File: config.mk
export PLATFORM = asap7
export DESIGN_NAME = bfly_12_post_reorder
export DESIGN_NICKNAME = d
export VERILOG_FILES = /design/src/rtl/fft_pkg.sv /design/src/rtl/round_sat.sv /design/src/rtl/bfly_12_post_reorder.sv
export SDC_FILE = /design/constraint.sdc
export NUM_CORES = 2
export LEC_CHECK = 0
export BUFFER_PORTS_ARGS = -buffer_cell BUFx2_ASAP7_75t_R
export CORE_MARGIN = 1.2
export CORE_UTILIZATION = 55
export CORNER = BC
export CTS_CLUSTER_SIZE = 14
export DETAILED_ROUTE_END_ITERATION = 10
export PLACE_DENSITY = 0.79
export SLEW_MARGIN = 10
export SYNTH_ARGS = -nofsm -noshare
export SYNTH_HDL_FRONTEND = slang
export SYNTH_SLANG_ARGS = --single-unit
File: constraint.sdc
# times in ps, capacitances in fF
create_clock -name clk -period 550 [get_ports clk]
set_input_delay 110 -clock clk [delete_from_list [all_inputs] [get_ports clk]]
set_output_delay 110 -clock clk [all_outputs]
set_load 2 [all_outputs]
File: src/rtl/fft_pkg.sv
`default_nettype none
// +----------------------------------------------------------------------+
// | fft_pkg: shared widths and frame constants for the FFT datapath      |
// | Rev 1.0  initial release                                             |
// +----------------------------------------------------------------------+
package fft_pkg;

    localparam int c_out_bit     = 14;
    localparam int c_frac        = 7;
    localparam int c_frame_beats = 32;

    typedef logic signed [c_out_bit-1:0] sample_t;

endpackage
`default_nettype wire

File: src/rtl/round_sat.sv
`default_nettype none
// +----------------------------------------------------------------------+
// | round_sat: one lane, round-half-up by FRAC bits then clamp to OUT_BIT|
// | Rev 1.0  initial release                                             |
// +----------------------------------------------------------------------+
module round_sat
    import fft_pkg::*;
#(
    parameter int IN_BIT  = 25,
    parameter int FRAC    = c_frac,
    parameter int OUT_BIT = c_out_bit
) (
    input  logic [IN_BIT-1:0]  x,
    output logic [OUT_BIT-1:0] y,
    output logic               sat
);

    localparam int                 c_sw   = IN_BIT + 1;
    localparam logic [c_sw-1:0]    c_half = c_sw'(1) << (FRAC - 1);
    localparam logic [OUT_BIT-1:0] c_max  = {1'b0, {(OUT_BIT-1){1'b1}}};
    localparam logic [OUT_BIT-1:0] c_min  = {1'b1, {(OUT_BIT-1){1'b0}}};

    logic [c_sw-1:0]           w_sum;
    logic signed [c_sw-1:0]    w_shr;
    logic [c_sw-OUT_BIT:0]     w_hi;

    // One guard bit keeps the +half from wrapping at the positive extreme.
    assign w_sum = {x[IN_BIT-1], x} + c_half;
    assign w_shr = $signed(w_sum) >>> FRAC;
    assign w_hi  = w_shr[c_sw-1:OUT_BIT-1];
    assign sat   = ~((&w_hi) | ~(|w_hi));
    assign y     = sat ? (w_shr[c_sw-1] ? c_min : c_max) : w_shr[OUT_BIT-1:0];

endmodule
`default_nettype wire

File: src/rtl/bfly_12_post_reorder.sv
`default_nettype none
// +----------------------------------------------------------------------+
// | bfly_12_post_reorder: round/saturate products, re-pair beats 16 apart|
// | Rev 1.0  initial release                                             |
// +----------------------------------------------------------------------+
module bfly_12_post_reorder
    import fft_pkg::*;
#(
    parameter int N           = 8,
    parameter int IN_BIT      = 25,
    parameter int FRAC        = c_frac,
    parameter int OUT_BIT     = c_out_bit,
    parameter int FRAME_BEATS = c_frame_beats
) (
    input  logic                      clk,
    input  logic                      rstn,
    input  logic                      in_valid,
    input  logic [N-1:0][IN_BIT-1:0]  din_lo_i,
    input  logic [N-1:0][IN_BIT-1:0]  din_lo_q,
    input  logic [N-1:0][IN_BIT-1:0]  din_hi_i,
    input  logic [N-1:0][IN_BIT-1:0]  din_hi_q,
    output logic [N-1:0][OUT_BIT-1:0] dout1_i,
    output logic [N-1:0][OUT_BIT-1:0] dout1_q,
    output logic [N-1:0][OUT_BIT-1:0] dout2_i,
    output logic [N-1:0][OUT_BIT-1:0] dout2_q,
    output logic                      out_valid,
    output logic                      out_first,
    output logic                      sat_flag
);

    localparam int c_cnt_w = (FRAME_BEATS > 2) ? $clog2(FRAME_BEATS) : 1;

    // Quadrant order everywhere: 0 lo_i, 1 lo_q, 2 hi_i, 3 hi_q.
    logic [3:0][N-1:0][IN_BIT-1:0]  w_x;
    logic [3:0][N-1:0][OUT_BIT-1:0] w_y;
    logic [4*N-1:0]                 w_sat;
    logic                           w_cnt_last;

    logic [3:0][N-1:0][OUT_BIT-1:0] r_rnd;
    logic [3:0][N-1:0][OUT_BIT-1:0] r_dly;
    logic [3:0][N-1:0][OUT_BIT-1:0] r_a;
    logic [1:0][N-1:0][OUT_BIT-1:0] r_b2;
    logic                           r_rnd_vld, r_rnd_odd, r_rnd_first;
    logic                           r_dly_vld, r_dly_odd, r_dly_first;
    logic                           r_phase;
    logic                           r_pend;
    logic [c_cnt_w-1:0]             r_cnt;

    assign w_x        = {din_hi_q, din_hi_i, din_lo_q, din_lo_i};
    assign w_cnt_last = (r_cnt == c_cnt_w'(FRAME_BEATS - 1));

    for (genvar q = 0; q < 4; q++) begin : g_quad
        for (genvar k = 0; k < N; k++) begin : g_lane
            round_sat #(
                .IN_BIT  (IN_BIT),
                .FRAC    (FRAC),
                .OUT_BIT (OUT_BIT)
            ) u_round_sat (
                .x   (w_x[q][k]),
                .y   (w_y[q][k]),
                .sat (w_sat[q*N+k])
            );
        end
    end

    // Stage R plus beat parity / frame position, tagged onto each beat.
    always_ff @(posedge clk or negedge rstn) begin
        if (!rstn) begin
            r_rnd       <= '0;
            r_rnd_vld   <= 1'b0;
            r_rnd_odd   <= 1'b0;
            r_rnd_first <= 1'b0;
            r_phase     <= 1'b0;
            r_cnt       <= '0;
            sat_flag    <= 1'b0;
        end else begin
            r_rnd_vld <= in_valid;
            if (in_valid) begin
                r_rnd       <= w_y;
                r_rnd_odd   <= r_phase;
                r_rnd_first <= (r_cnt == c_cnt_w'(1));
                r_phase     <= ~r_phase;
                r_cnt       <= w_cnt_last ? '0 : r_cnt + c_cnt_w'(1);
                if (|w_sat) begin
                    sat_flag <= 1'b1;
                end
            end else begin
                r_phase <= 1'b0;
                r_cnt   <= '0;
            end
        end
    end

    // Alignment stage so a pair emerges two edges after its odd beat is sampled.
    always_ff @(posedge clk or negedge rstn) begin
        if (!rstn) begin
            r_dly       <= '0;
            r_dly_vld   <= 1'b0;
            r_dly_odd   <= 1'b0;
            r_dly_first <= 1'b0;
        end else begin
            r_dly_vld <= r_rnd_vld;
            if (r_rnd_vld) begin
                r_dly       <= r_rnd;
                r_dly_odd   <= r_rnd_odd;
                r_dly_first <= r_rnd_first;
            end
        end
    end

    // Odd beats are never back to back, so a pair and a pend output cannot collide.
    always_ff @(posedge clk or negedge rstn) begin
        if (!rstn) begin
            r_a       <= '0;
            r_b2      <= '0;
            r_pend    <= 1'b0;
            dout1_i   <= '0;
            dout1_q   <= '0;
            dout2_i   <= '0;
            dout2_q   <= '0;
            out_valid <= 1'b0;
            out_first <= 1'b0;
        end else begin
            out_valid <= 1'b0;
            out_first <= 1'b0;
            if (r_dly_vld && !r_dly_odd) begin
                r_a <= r_dly;
            end
            if (r_dly_vld && r_dly_odd) begin
                dout1_i   <= r_a[0];
                dout1_q   <= r_a[1];
                dout2_i   <= r_dly[0];
                dout2_q   <= r_dly[1];
                r_b2      <= {r_dly[3], r_dly[2]};
                r_pend    <= 1'b1;
                out_valid <= 1'b1;
                out_first <= r_dly_first;
            end else if (r_pend) begin
                dout1_i   <= r_a[2];
                dout1_q   <= r_a[3];
                dout2_i   <= r_b2[0];
                dout2_q   <= r_b2[1];
                r_pend    <= 1'b0;
                out_valid <= 1'b1;
            end
        end
    end

endmodule
`default_nettype wire
==> metrics.md <==
| Metric | Value |
|---|---|
| Final period util | slightly above 70% |
| Most frequent cells in the layout | 2032 x DFFASRHQNx1, 2032 x TIEHIx1, 1655 x INVx1 |
| Avg Inst Size Synth | 0.1460 um^2 |
| Clock transition at the registers of the reported paths | 11 ps |
| Root buffer selected by CTS | BUFx16f |
| Number of buffers between clock root and the deepest sink | 3 |
| Area share of xor/xnor cells in the synthesized design | 4.652% |
| Wire length of the first global-routing pass | 56690 um |
| Via Count | about 110k |
| Die Ht | approximately 55 um |
| Worst reg2reg setup slack | 192 ps |
| Setup slack after placement | 79.87 ps |
| Leakage power | 858.3 nW |
| Gate family responsible for the most delay along the worst path | simple AND/OR/NAND/NOR gates |
| Adder-Cell Fraction of Synth Area | 0% |
| Violations in the final reports | max-slew violations |
| I/O pin total | about 1300 |
| Run status | finished with violations |
| Category of the critical setup timing path | in2reg |
| Residual overflow from global routing | 0 |
| Worst path buffer plus inverter count | 1 |
| Most used DFF post-synth | DFFASRHQNx1 |
| R2r endpoint | r_b2[79] |
| Power density over cell area | 10220 nW/um^2 |
| Startpoint of the lowest-slack hold path | r_rnd[283] |
| Multi-input combinational cell area | 623.3 um^2 |
| Total Neg Setup Slack | 0 ps |
| Total number of yosys warnings | 1 |
| Via density per instance | 7.828 |
| Sequential share of the synthesized area | slightly above 50% |
| Fraction of synthesized cell area taken by the top area cell type | between 50% and 60% |
| WL final | 38080 um |
| Critical Path Fanout Max | 14 |
| Number of search-and-repair iterations in the first detailed-routing pass | 5 |
| Endpoint of the worst hold-timing path | r_dly[283] |
| Number of cells on the worst hold path | 1 |
| Wire per inst | 2.774 um |
| Largest net degree at the start of global routing | 120 |
| Via count of the first global-routing pass | 96960 |
| Final setup violation count | 0 |
| Cells taking the most area after synthesis | DFFASRHQNx1 51%, OA21x2 7.2%, NAND2x1 6.5% |
| Final-report max-slew violation count | 7 |
| DRC violation total after the first TritonRoute iteration | around 3100 |
| Cell depth of the worst flop-to-flop path | 5 |
| Async SR Flop Fraction | 100.0% |
| Ordered cell list for the critical path | BUFx2 -> AND5x1 -> AND4x1 -> AND3x1 -> XNOR2x2 -> OR5x1 -> NAND2x1 -> NOR3x1 -> OR3x1 -> OAI21x1 |
| Worst EP arrival | between 400 and 500 ps |
| Routability congestion estimate | 0.6159 |
| Synth-to-Final Area Change | 15.32% |
| Startpoint Class | input pin |
| Die Footprint | 3011 um^2 |
| Worst-case headroom to the max-slew limit | -0.5966% |
| Clock latency at the later pin of the worst-skew pair | 101 ps |
| H-tree levels | 4 |
| Total Routing Usage GR | 14.74% |
| Sequential cell area in the final layout | between 700 and 800 um^2 |
| Count of antenna-violating nets left after detailed routing | 0 |
| Worst Slack Setup Final | 160.5 ps |
| TritonCTS clock tree | done |
| Share of the core filled with cells in the final layout | 63.97% |
| Least-Margin Pin Slew | 321.9 ps |
| Largest stage delay on the critical path | 59 ps |
| Synthesized cell area | 1514 um^2 |
| Sink Count | 2032 |
| Required time worst endpoint | 622 ps |
| RR Startpoint | r_dly_vld |
| Largest family of logic cells by synthesized area | compound AO/OA/AOI/OAI gates |
| Synthesized-area fraction occupied by ao, oa, aoi and oai cells | 22.39% |
| Quantity of gates resized following cts | 0 |
| Fillers | 13010 |
| DRC violations left | 0 |
| Placeable core region | 2730 um^2 |
| Slowest cell on crit path | NOR3x1 |
| Final antenna diode count | 0 |
| Fin crit period | 389.5 ps |
| Maximum capacitance violations | 0 |
| Library cells used by synthesis | 39 |
| Peak supply drop | 5.963 mV |
| CTS Hold Buffers Added | 0 |
| Endpoint class of the critical path | flop |
| Synth Instances | 10370 |
| Class of the tightest hold or removal check | reg2reg |
| Die Width | roughly 55 um |
| Final net count | 13930 |
| Effective utilization at floorplan | between 50 and 60% |
| Number of setup buffers added after CTS | 0 |
| FF+latch count, synth | 2032 |
| Share of final-layout standard cells stronger than drive strength 1 | 28.86% |
| Fmax | between 2 and 3 GHz |
| FP Rows | slightly below 200 |
| Port buffer count | about 1100 |
| Unrepaired setup endpoints after global routing | false |
| Final Hold Fails | 0 |
| Final clock skew | around 12 ps |
| Simple-gate portion of the synthesized area | around 14% |
| Dominant cell type by area after synthesis | DFFASRHQNx1 |
| Number of buffers added by the clock tree synthesis step | 163 |
| DP Wirelength | 27270 um |
worst reg2reg max path, stage delays in order (launching register included):
cell	delay, ps
DFFASRHQNx1	49
OR2x6	30
INVx3	87
BUFx3	110
NAND2x1	43
OA21x2	19
logic make-up (layout without fill, tap and decap cells):
logic type / count (synthesis) / after routing
AOI/OAI and AO/OA: 3230 / 3230
xor gates and xnor gates: 439 / 439
buffers and inverters: 2317 / 3059
DFF: 2032 / 2032
other: 1 / 2032
and+or+nand+nor: 2351 / 2351
final cells by class:
cell class                 count  area share (%)
timing repair buffer        1221           5.493
sequential                  2032           44.11
inverter                    1659           4.162
tie                         2032           5.090
clock inverter                11          0.2755
clock buffer                 168           4.202
multi-input combinational   6020           35.70
tap                          581          0.9702
how the worst max path moves through the flow:
stage / slack (ps) / endpoint / depth (start not counted) / startpoint
floorplan: 162 / r_rnd[328] / 11 / din_hi_i[184]
CTS: 185 / r_rnd[326] / 10 / din_hi_i[184]
global route: 163 / r_rnd[326] / 10 / din_hi_i[181]
global placement: 79 / r_rnd[323] / 10 / din_hi_i[181]
finish: 161 / r_rnd[323] / 10 / din_hi_i[181]
detailed placement: 80 / r_rnd[326] / 10 / din_hi_i[184]
layer usage:
layer | routed length, um | GRT usage (%)
M2 | 11980 | 34.25
M3 | 18280 | 29.18
M4 | 6111 | 5.469
M5 | 1689 | 4.072
M6 | 17 | 0
M7 | 7 | 0.02550
sequential cells by signal (all words and copies together) (netlist names), 112 cells and up:
register and count:
dout2_i 112, dout1_i 112, r_a 448, r_rnd 448
dout1_q 112, r_dly 448, dout2_q 112, r_b2 224
metrics by stage:
stage | hold WS [ps] | cells | power, mW | instance area, um^2
floorplan | 36.90 | 12400 | 10.39 | 1603
global placement | 38.28 | 13540 | 11.53 | 1667
detailed placement | 38.54 | 13540 | 11.60 | 1668
CTS | 8.127 | 13720 | 17.83 | 1746
global route | 23.25 | 13720 | 18.27 | 1746
finish | 31.09 | 13720 | 17.84 | 1746
Yosys cell counts (4+ instances only):
library cell and n:
OR2x2 14, AND5x1 70, XOR2x2 80, NAND2x1 1117, OAI22x1 4, OA211x2 512
AND2x2 310, NOR2x1 84, OR3x1 57, OA22x2 28, XNOR2x2 357, AO21x1 879
AOI21x1 496, BUFx3 8, AOI22x1 10, NAND3x1 15, AND4x1 169, AOI211x1 27
OR4x1 16, BUFx2 649, OAI21x1 191, AND5x2 5, DFFASRHQNx1 2032, INVx1 1659
OA21x2 1073, AND3x1 464, OR5x1 17, NOR3x1 9, AO211x2 4
where the power goes:
part           internal (mW)  total (mW)  switching (mW)
sequential              6.41        7.11           0.699
clock                   4.11        6.27            2.16
combinational           2.13        4.46            2.32
total                   12.7        17.8            5.18
Note: power is estimated with default switching activity, not from simulation.
